===== config.mk =====
export PLATFORM = asap7
export DESIGN_NAME = nes_pad_reader_flat
export DESIGN_NICKNAME = d
export VERILOG_FILES = /design/src/rtl/nes_pad_reader_if.sv /design/src/rtl/nes_pad_reader.sv /design/src/flat_wrapper.sv
export SDC_FILE = /design/constraint.sdc
export NUM_CORES = 1
export LEC_CHECK = 0
export ABC_AREA = 0
export BUFFER_PORTS_ARGS = -buffer_cell BUFx2_ASAP7_75t_R
export CAP_MARGIN = 20
export CORE_MARGIN = 1
export CORE_UTILIZATION = 40
export CORNER = TC
export CTS_CLUSTER_SIZE = 25
export DETAILED_ROUTE_END_ITERATION = 10
export SLEW_MARGIN = 15
export SYNTH_ARGS = -nofsm -noshare
export SYNTH_HDL_FRONTEND = slang
export SYNTH_SLANG_ARGS = --single-unit

===== constraint.sdc =====
# times in ps, capacitances in fF
create_clock -name clk -period 300 [get_ports clk]
set_clock_uncertainty 10 [all_clocks]
set_input_delay 45 -clock clk [delete_from_list [all_inputs] [get_ports clk]]
set_output_delay 45 -clock clk [all_outputs]
set_load 10 [all_outputs]

===== src/rtl/nes_pad_reader_if.sv =====
// nes_pad_reader_if
// Groups the host-side request/result signals and the three-wire joypad
// link of one NES pad reader.
//   poll_req   host -> reader   start a poll (ignored while busy)
//   busy       reader -> host   poll in progress
//   valid      reader -> host   one-cycle pulse, buttons just updated
//   buttons    reader -> host   8 buttons, 1 = pressed
//   pad_latch  reader -> pad    parallel-load strobe
//   pad_clk    reader -> pad    shift clock, idles high
//   pad_data   pad -> reader    serial button data (asynchronous)
// master = the reader (initiator of the link), slave = host/pad side.
interface nes_pad_reader_if;
  logic       poll_req;
  logic       busy;
  logic       valid;
  logic [7:0] buttons;
  logic       pad_latch;
  logic       pad_clk;
  logic       pad_data;

  modport master (
    input  poll_req, pad_data,
    output busy, valid, buttons, pad_latch, pad_clk
  );

  modport slave (
    output poll_req, pad_data,
    input  busy, valid, buttons, pad_latch, pad_clk
  );
endinterface


===== src/rtl/nes_pad_reader.sv =====
// nes_pad_reader
// Polls a 4021-based NES gamepad and presents its eight buttons as an
// active-high parallel word. Each protocol phase lasts 2^CLK_DIV_BITS cycles;
// one poll takes 16 phases.
// Ports:
//   clk  system clock
//   rst  asynchronous active-high reset
//   bus  nes_pad_reader_if.master (poll_req/busy/valid/buttons host side,
//        pad_latch/pad_clk/pad_data joypad side)
//
// state   | meaning
// --------+---------------------------------------------------------
// IDLE    | waiting for poll_req; pad_latch low, pad_clk high
// LATCH   | pad_latch high for one phase, pad loads its buttons
// READ_LO | pad_clk low; bit sampled at the end of the phase
// READ_HI | pad_clk high; pad shifts the next bit out
module nes_pad_reader #(
  parameter int   CLK_DIV_BITS = 8,
  parameter logic INVERT_DATA  = 1'b1
) (
  input  logic           clk,
  input  logic           rst,
  nes_pad_reader_if.master bus
);

  typedef enum logic [1:0] {IDLE, LATCH, READ_LO, READ_HI} state_t;

  state_t                  state_q, state_d;
  logic [CLK_DIV_BITS-1:0] clk_div_q, clk_div_d;
  logic [2:0]              bit_cnt_q, bit_cnt_d;
  logic [7:0]              shreg_q, shreg_d;
  logic [7:0]              buttons_q, buttons_d;
  logic                    pad_latch_q, pad_latch_d;
  logic                    pad_clk_q, pad_clk_d;
  logic                    busy_q, busy_d;
  logic                    valid_q, valid_d;
  logic [1:0]              sync_q;
  logic                    data_s;
  logic                    tick;

  assign data_s = sync_q[1] ^ INVERT_DATA;
  assign tick   = &clk_div_q;

  always_ff @(posedge clk or posedge rst) begin
    if (rst) begin
      state_q     <= IDLE;
      clk_div_q   <= '0;
      bit_cnt_q   <= '0;
      shreg_q     <= '0;
      buttons_q   <= '0;
      pad_latch_q <= 1'b0;
      pad_clk_q   <= 1'b1;
      busy_q      <= 1'b0;
      valid_q     <= 1'b0;
      sync_q      <= '0;
    end else begin
      state_q     <= state_d;
      clk_div_q   <= clk_div_d;
      bit_cnt_q   <= bit_cnt_d;
      shreg_q     <= shreg_d;
      buttons_q   <= buttons_d;
      pad_latch_q <= pad_latch_d;
      pad_clk_q   <= pad_clk_d;
      busy_q      <= busy_d;
      valid_q     <= valid_d;
      sync_q      <= {sync_q[0], bus.pad_data};
    end
  end

  always_comb begin
    state_d     = state_q;
    bit_cnt_d   = bit_cnt_q;
    shreg_d     = shreg_q;
    buttons_d   = buttons_q;
    pad_latch_d = pad_latch_q;
    pad_clk_d   = pad_clk_q;
    busy_d      = busy_q;
    valid_d     = 1'b0;
    // Phase counter runs only during a poll and restarts every phase.
    if (state_q == IDLE || tick) clk_div_d = '0;
    else                         clk_div_d = clk_div_q + CLK_DIV_BITS'(1);

    case (state_q)
      IDLE: begin
        if (bus.poll_req) begin
          state_d     = LATCH;
          pad_latch_d = 1'b1;
          busy_d      = 1'b1;
        end
      end
      LATCH: begin
        if (tick) begin
          state_d     = READ_LO;
          pad_latch_d = 1'b0;
          pad_clk_d   = 1'b0;
          bit_cnt_d   = '0;
        end
      end
      READ_LO: begin
        if (tick) begin
          // A arrives first, so after eight shifts it lands in bit 0.
          shreg_d   = {data_s, shreg_q[7:1]};
          pad_clk_d = 1'b1;
          if (bit_cnt_q == 3'd7) begin
            buttons_d = {data_s, shreg_q[7:1]};
            valid_d   = 1'b1;
            busy_d    = 1'b0;
            state_d   = IDLE;
          end else begin
            state_d   = READ_HI;
          end
        end
      end
      READ_HI: begin
        if (tick) begin
          pad_clk_d = 1'b0;
          bit_cnt_d = bit_cnt_q + 3'd1;
          state_d   = READ_LO;
        end
      end
      default: state_d = IDLE;
    endcase
  end

  assign bus.pad_latch = pad_latch_q;
  assign bus.pad_clk   = pad_clk_q;
  assign bus.busy      = busy_q;
  assign bus.valid     = valid_q;
  assign bus.buttons   = buttons_q;

endmodule


===== src/flat_wrapper.sv =====
// flat-port wrapper written by rule: the top's interface ports become plain ports
module nes_pad_reader_flat 
#(
  parameter int   CLK_DIV_BITS = 8,
  parameter logic INVERT_DATA  = 1'b1
)
  (clk, rst, bus_poll_req, bus_pad_data, bus_busy, bus_valid, bus_buttons, bus_pad_latch, bus_pad_clk);
  nes_pad_reader_if bus_i ();
  input  logic clk;
  input  logic rst;
  input wire logic [$bits(bus_i.poll_req)-1:0] bus_poll_req;
  input wire logic [$bits(bus_i.pad_data)-1:0] bus_pad_data;
  output wire logic [$bits(bus_i.busy)-1:0] bus_busy;
  output wire logic [$bits(bus_i.valid)-1:0] bus_valid;
  output wire logic [$bits(bus_i.buttons)-1:0] bus_buttons;
  output wire logic [$bits(bus_i.pad_latch)-1:0] bus_pad_latch;
  output wire logic [$bits(bus_i.pad_clk)-1:0] bus_pad_clk;
  assign bus_i.poll_req = bus_poll_req;
  assign bus_i.pad_data = bus_pad_data;
  assign bus_busy = bus_i.busy;
  assign bus_valid = bus_i.valid;
  assign bus_buttons = bus_i.buttons;
  assign bus_pad_latch = bus_i.pad_latch;
  assign bus_pad_clk = bus_i.pad_clk;
  nes_pad_reader #(.CLK_DIV_BITS(CLK_DIV_BITS), .INVERT_DATA(INVERT_DATA)) u_core (.clk(clk), .rst(rst), .bus(bus_i));
endmodule

==> results.rst, run 1 <==
.. list-table::
   :header-rows: 1

   * - Metric
     - Value
   * - Remaining global-route overflow
     - 0
   * - Post-detailed-route count of antenna-violating nets
     - 0
   * - Highest attainable clock frequency
     - 3420 MHz
   * - Slowest cell on the critical path
     - DFFASRHQNx1_ASAP7_75t_R
   * - Finish-stage setup viols
     - 0
   * - WP buf/inv
     - 1
   * - Psw
     - 0.09486 mW
   * - Buffer type at the clock tree root
     - BUFx2_ASAP7_75t_R
   * - Clk slew on worst S/H paths
     - 30 ps
   * - CP max FO
     - 19
   * - Top cell family by delay on the critical path
     - simple AND/OR/NAND/NOR gates
   * - Standard cell core area
     - 54.33 sq um
   * - Cell with the most instances after synthesis
     - DFFASRHQNx1_ASAP7_75t_R
   * - Pre-antenna DRT Iters
     - 2
   * - Maximum capacitance violations
     - 0
   * - Routed wirelength normalized by instance count
     - 1.411 microns
   * - Cell taking the most area after synthesis
     - DFFASRHQNx1_ASAP7_75t_R
   * - Post-DP Area
     - 27.09 sq um
   * - Unrepaired setup endpoints after global routing
     - false
   * - Cell internal pwr
     - 0.1942 mW
   * - Number of global-route vias before repair
     - 1363
   * - Global placer's final weighted congestion
     - 0.5056
   * - Most common library cells after synthesis
     - 34 x DFFASRHQNx1_ASAP7_75t_R, 25 x INVx1_ASAP7_75t_R, 17 x OA21x2_ASAP7_75t_R, 14 x OR3x1_ASAP7_75t_R, 11 x NAND2x1_ASAP7_75t_R
   * - Part of the total power dissipated in the clock network
     - 25.0%
   * - Final HPWL DP
     - 281.7 microns
   * - Worst setup startpoint
     - u_core.clk_div_q[3]
   * - Rows
     - 27
   * - Post-CTS Resized
     - 0
   * - First-iteration detailed-routing DRC count
     - 22
   * - Number of hold violations in the final report
     - 0
   * - Global-route wire length before repair
     - 612 microns
   * - Sum Neg Setup Slack
     - 0 ps
   * - Worst reg2reg path endpoint
     - u_core.shreg_q[7]
   * - Slew HR
     - 59.59%
   * - Number of H-tree levels
     - 2
   * - Combinational power share
     - 30.4%
   * - Max VDD drop
     - 0.002303 V
   * - Total clock sinks
     - 34
   * - Kind of start point of the critical path
     - flip-flop
   * - Global router's overall resource usage
     - 5.412%
   * - Clock latency reported for the late side of the worst-skew pair
     - 50 ps
   * - Worst slew pin tran
     - 129.3 ps
   * - Yosys top cell area share
     - 57.55%
   * - Adder and majority gate portion of the synthesized area
     - 0%
   * - Post-route cell area
     - 27.94 sq um
   * - Synthesized area divided by synthesized cell count
     - 0.1544 sq um
   * - Area of the die
     - 89.91 sq um
   * - Switching portion of total power
     - 32.82%
   * - Kind of critical path
     - reg -> reg
   * - Net count of the finished layout
     - 213
   * - Post-synth ARST share
     - 100.0%
   * - Synthesis warning total
     - 1
   * - Number of unique standard cell types used by synthesis
     - 23
   * - Synth top area cells
     - DFFASRHQNx1_ASAP7_75t_R 58%, OA21x2_ASAP7_75t_R 7.7%, OR3x1_ASAP7_75t_R 5.5%
   * - Xor-xnor portion of the synthesized cell area
     - 1.432%
   * - Endpoint kind of the worst setup timing path
     - flip-flop
   * - Portion of the clock cycle consumed by the worst path in the final layout
     - 97.46%
   * - Clock tree from TritonCTS
     - built
   * - Data arrival at the endpoint of the critical path
     - 317 ps
   * - Endpoint required time on the critical path
     - 325 ps
   * - Area growth from synthesis to layout
     - 24.74%
   * - Number of register bits inferred by synthesis
     - 34
   * - Post-detailed-route via-to-cell ratio
     - 5.624
   * - Die extent in y
     - 9.482 microns
   * - Simple logic cell fraction of the synthesized area
     - 20.51%
   * - Top flip-flop cell by instance count after synthesis
     - DFFASRHQNx1_ASAP7_75t_R
   * - FF-to-FF setup slack
     - 8 ps
   * - Sequential area share after synthesis
     - 57.55%
   * - Run status
     - completed
   * - Count of boundary I/O pins
     - 16
   * - Gate count after technology mapping
     - 145
   * - Sequential group share of total power
     - 44.6%
   * - DIE WIDTH
     - 9.482 microns
   * - Port buffer count
     - 15
   * - Cells along the critical path
     - OR5x1 -> OR4x2 -> BUFx6f -> NAND2x1 -> OA21x2
   * - Worst hold path type
     - in -> async
   * - Launching point of the worst reg2reg path
     - u_core.clk_div_q[3]
   * - Slowest Stage Delay on Critical Path
     - 65 ps
   * - Largest family of logic cells by synthesized area
     - simple AND/OR/NAND/NOR gates
   * - Max Transition Viols Final
     - 0
   * - Post-synthesis compound-gate area fraction
     - 12.83%
   * - Static leakage
     - 19.92 nW
   * - Number of buffers between clock root and the deepest sink
     - 2
   * - Power Density
     - 10350 nW/um^2
   * - Ant. Diodes
     - 0
   * - Largest net degree at the start of global routing
     - 21
   * - Number of vias in the routed layout
     - 1479
   * - Post-synth design cell area
     - 22.40 sq um
   * - Worst Reg-to-Reg Cells
     - 5
   * - Effective utilization at floorplan
     - 41.22%
   * - Number of buffers inserted during clock tree synthesis
     - 5
   * - Drt drc
     - 0
   * - Post-detailed-routing wire length
     - 371 microns
   * - Min cycle time layout
     - 292.4 ps
   * - Share of post-route cells with drive strength above 1
     - 29.67%
   * - Fillers
     - 284
per-stage QoR:
step / std cells / utilization (%) / worst slack, ps / hold slack (ps) / total power, mW
2_1_floorplan: 178 / - / 5.784 / 24.62 / 0.1947
3_3_place_gp: 253 / 49.87 / 14.82 / 37.75 / 0.2159
3_5_place_dp: 253 / 49.87 / 9.842 / 38.10 / 0.2181
4_1_cts: 262 / 51.26 / 5.579 / 7.752 / 0.2893
5_1_grt: 263 / 51.42 / 2.633 / 7.377 / 0.2994
6_report: 263 / 51.42 / 7.632 / 7.860 / 0.2891
cells by family after synthesis:
family          count (synthesis)
other cells                     1
flops                          34
xor+xnor                        2
simple gates                   50
compound gates                 27
buf+inv                        31
how the worst max path moves through the flow:
| stage | to | slack, ps | cells after the start |
|---|---|---|---|
| 4_1_cts | u_core.bus.buttons[5] | 6 | 5 |
| 3_3_place_gp | u_core.bus.buttons[6] | 15 | 5 |
| 5_1_grt | u_core.shreg_q[7] | 3 | 5 |
| 2_1_floorplan | u_core.bus.buttons[0] | 6 | 6 |
| 3_5_place_dp | u_core.bus.buttons[5] | 10 | 5 |
| 6_report | u_core.shreg_q[7] | 8 | 5 |
layer usage:
metal | vias up | routed length [microns] | track usage [%]
M2 | 848 | 139 | 11.53
M6 | 0 | 0 | 0
M3 | 56 | 191 | 10.81
M1 | 565 | - | -
M5 | 0 | 11 | 1.967
M7 | - | 0 | 0
M4 | 10 | 29 | 2.251
cell usage in the layout (no fill, tap or decap):
cell type and n:
BUFx6f_ASAP7_75t_R 2, OR3x1_ASAP7_75t_R 14, BUFx2_ASAP7_75t_R 22, AOI21x1_ASAP7_75t_R 1
NAND2x1_ASAP7_75t_R 11, BUFx8_ASAP7_75t_R 1, AND3x1_ASAP7_75t_R 10, INVx3_ASAP7_75t_R 1
DFFASRHQNx1_ASAP7_75t_R 34, AND5x1_ASAP7_75t_R 1, OA21x2_ASAP7_75t_R 17, AND2x2_ASAP7_75t_R 2
NOR2x1_ASAP7_75t_R 4, BUFx3_ASAP7_75t_R 11, OR5x1_ASAP7_75t_R 2, OAI21x1_ASAP7_75t_R 4
AO21x1_ASAP7_75t_R 3, INVx1_ASAP7_75t_R 25, TIEHIx1_ASAP7_75t_R 34, OR4x2_ASAP7_75t_R 1
OA22x2_ASAP7_75t_R 1, OR2x2_ASAP7_75t_R 2, AO221x1_ASAP7_75t_R 1, NOR3x1_ASAP7_75t_R 1
AND4x1_ASAP7_75t_R 2, XOR2x2_ASAP7_75t_R 2
power groups by stage:
| stage | sequential [mW] | combinational [mW] | clock (mW) |
|---|---|---|---|
| after detailed placement | 0.132 | 0.0859 | 0 |
| after CTS | 0.129 | 0.0867 | 0.0736 |
| after global routing | 0.130 | 0.0917 | 0.0779 |
| after floorplan | 0.136 | 0.0591 | 0 |
| final | 0.129 | 0.0879 | 0.0722 |
| after global placement | 0.132 | 0.0841 | 0 |
sequential cells by signal, summed over array words and instances (netlist names):
| name | flops |
|---|---|
| u_core.bus.pad_clk | 1 |
| u_core.clk_div_q | 8 |
| u_core.shreg_q | 7 |
| u_core.bit_cnt_q | 3 |
| u_core.bus.busy | 1 |
| u_core.sync_q | 2 |
| u_core.bus.buttons | 8 |
| u_core.bus.pad_latch | 1 |
| u_core.state_q | 2 |
| u_core.bus.valid | 1 |
layout make-up:
type                    instances  area [sq um]  area share (%)
clock buffers                   6        0.5395           1.931
clock inverters                 1       0.07290          0.2610
inverters                      25         1.094           3.914
multi-input cells              79         7.786           27.87
flip-flops and latches         34         12.89           46.14
well taps                      54         1.575           5.637
tie cells                      34         1.487           5.324
repair buffers                 30         2.493           8.925
repair_timing:
| action | 4_1_cts | 5_1_grt |
|---|---|---|
| setup endpoints to repair | 0 | 7 |
| setup buffers | 0 | 1 |
| hold endpoints to repair | 1 | 0 |
| hold buffers | 2 | 0 |
Power figures use the tool's default switching activity.
==> inputs of run 2 (changes only) <==
- CAP_MARGIN: 20 -> unset
- CELL_PAD_IN_SITES_DETAIL_PLACEMENT: unset -> 1
- CELL_PAD_IN_SITES_GLOBAL_PLACEMENT: unset -> 1
- PLACE_DENSITY_LB_ADDON: unset -> 0.1
==> results.rst, run 2 (synthesized netlist as in run 1, its figures left out) <==
.. list-table::
   :header-rows: 1

   * - Metric
     - Value
   * - Total clock sinks
     - 34
   * - Number of global-route vias before repair
     - 1465
   * - WL M4
     - 26 microns
   * - Number of non-filler instances in the completed layout
     - 268
   * - M2 wire length
     - 165 microns
   * - Clock tree from TritonCTS
     - built
   * - Highest attainable clock frequency
     - 3412 MHz
   * - Data arrival at the endpoint of the critical path
     - 315 ps
   * - Number of hold violations in the final report
     - 0
   * - Net count of the finished layout
     - 217
   * - Clock latency reported for the late side of the worst-skew pair
     - 51 ps
   * - Max Transition Viols Final
     - 0
   * - Kind of critical path
     - reg -> reg
   * - Slowest cell on the critical path
     - DFFASRHQNx1_ASAP7_75t_R
   * - Global router's overall resource usage
     - 6.209%
   * - Worst hold path type
     - in -> async
   * - Effective utilization at floorplan
     - 41.22%
   * - Sequential group share of total power
     - 40.9%
   * - First-iteration detailed-routing DRC count
     - 26
   * - Most frequent cell on the critical path
     - OR5x1_ASAP7_75t_R
   * - Worst Reg-to-Reg Cells
     - 5
   * - Global-route wire length before repair
     - 694 microns
   * - Number of placed cells counting well taps
     - 254
   * - Number of cells on the critical path
     - 5
   * - Post-route cell area
     - 28.43 sq um
   * - Routed wirelength normalized by instance count
     - 1.530 microns
   * - Cell internal pwr
     - 0.2149 mW
   * - Slew HR
     - 54.50%
   * - Pre-antenna DRT Iters
     - 3
   * - Top cell family by delay on the critical path
     - simple AND/OR/NAND/NOR gates
   * - Remaining global-route overflow
     - 0
   * - Static leakage
     - 20.54 nW
   * - Slowest Stage Delay on Critical Path
     - 67 ps
   * - Commonest cells after routing, fill and taps aside
     - 34 x DFFASRHQNx1_ASAP7_75t_R, 34 x TIEHIx1_ASAP7_75t_R, 25 x INVx1_ASAP7_75t_R, 23 x BUFx2_ASAP7_75t_R, 17 x OA21x2_ASAP7_75t_R
   * - Port buffer count
     - 15
   * - Area of the die
     - 89.91 sq um
   * - Number of vias in the routed layout
     - 1482
   * - M3 wirelength from detailed routing
     - 208 microns
   * - Run status
     - completed
   * - Post-CTS Resized
     - 0
   * - Endpoint kind of the worst setup timing path
     - flip-flop
   * - Count of boundary I/O pins
     - 16
   * - Endpoint required time on the critical path
     - 322 ps
   * - CP max FO
     - 5
   * - Buffer type at the clock tree root
     - BUFx2_ASAP7_75t_R
   * - Combinational power share
     - 30.7%
   * - Finish-stage setup viols
     - 0
   * - Part of the total power dissipated in the clock network
     - 28.3%
   * - Min cycle time layout
     - 293.0 ps
   * - Max VDD drop
     - 0.002672 V
   * - Portion of the clock cycle consumed by the worst path in the final layout
     - 97.68%
   * - Die extent in y
     - 9.482 microns
   * - Largest net degree at the start of global routing
     - 17
   * - Ant. Diodes
     - 0
   * - WP buf/inv
     - 1
   * - Rows
     - 27
   * - Number of H-tree levels
     - 2
   * - Post-DP Area
     - 27.12 sq um
   * - Global placer's final weighted congestion
     - 0.5051
   * - Total power
     - 0.3140 mW
   * - Area growth from synthesis to layout
     - 26.95%
   * - Number of buffers between clock root and the deepest sink
     - 2
   * - Post-detailed-routing wire length
     - 410 microns
   * - Power Density
     - 11040 nW/um^2
   * - Standard cell core area
     - 54.33 sq um
   * - Switching portion of total power
     - 31.54%
   * - Cells along the critical path
     - OR5x1 -> BUFx3 -> OR3x1 -> OR5x1 -> OAI21x1
   * - Maximum capacitance violations
     - 0
   * - Psw
     - 0.09902 mW
   * - Number of buffers inserted during clock tree synthesis
     - 5
   * - Post-detailed-route count of antenna-violating nets
     - 0
   * - Final HPWL DP
     - 309.4 microns
   * - Clk slew on worst S/H paths
     - 31 ps
   * - Worst slew pin tran
     - 145.6 ps
   * - DIE WIDTH
     - 9.482 microns
   * - Post-detailed-route via-to-cell ratio
     - 5.530
   * - Kind of start point of the critical path
     - flip-flop
   * - Drt drc
     - 0
   * - Share of post-route cells with drive strength above 1
     - 31.31%
==> run 2: changes by cell type in the layout (fill, tap and decap cells not counted), sizes merged <==
cell  before  now
BUF       36   42
INV       26   25
==> run 2: path summary, 6_finish.rpt <==
path	endpoint	from	slack [ps]
setup / recovery	u_core.bit_cnt_q[2]	u_core.clk_div_q[0]	7
hold / removal	u_core.shreg_q[6]	rst	13
setup reg to reg	u_core.bit_cnt_q[2]	u_core.clk_div_q[0]	7
hold reg to reg	u_core.sync_q[1]	u_core.sync_q[0]	36
max in group asynchronous	u_core.bus.buttons[6]	rst	180
min in group clk	u_core.sync_q[0]	bus_pad_data	14
==> run 2: per-stage QoR <==
step	utilization, %	hold WS, ps	setup TNS (ps)	setup slack [ps]
2_1_floorplan	-	24.62	0	5.784
3_3_place_gp	49.92	37.10	0	10.39
3_5_place_dp	49.92	37.91	0	5.389
4_1_cts	51.69	11.93	0	0.2778
5_1_grt	52.33	9.667	-10.27	-3.212
6_report	52.33	12.68	0	6.958
==> run 2: area by class of cell <==
class | count | area (sq um)
sequential | 34 | 12.89
timing repair buffer | 34 | 2.785
tie | 34 | 1.487
inverter | 25 | 1.094
tap | 54 | 1.575
multi-input combinational | 79 | 7.786
clock buffer | 8 | 0.8165
fill | 381 | 25.89
==> run 2: timing repair <==
| item | in CTS | in global routing |
|---|---|---|
| hold endpoints to repair | 1 | 0 |
| endpoints found under the setup margin | 0 | 14 |
| setup buffers | 0 | 4 |
| hold buffers | 2 | 0 |
==> run 2: power by group through the flow <==
stage	clock, mW	combinational, mW	sequential (mW)
finish	0.0890	0.0965	0.129
global route	0.0941	0.101	0.130
detailed placement	0	0.0887	0.132
floorplan	0	0.0591	0.136
CTS	0.0901	0.0893	0.129
global placement	0	0.0866	0.131
==> run 2: metal layers <==
layer	share of wire [%]	GRT usage [%]	vias up
M7	0	0	-
M6	0	0	0
M5	2.0	1.823	0
M4	6.3	2.435	10
M3	51	12.20	57
M2	40	13.97	841
M1	-	-	574
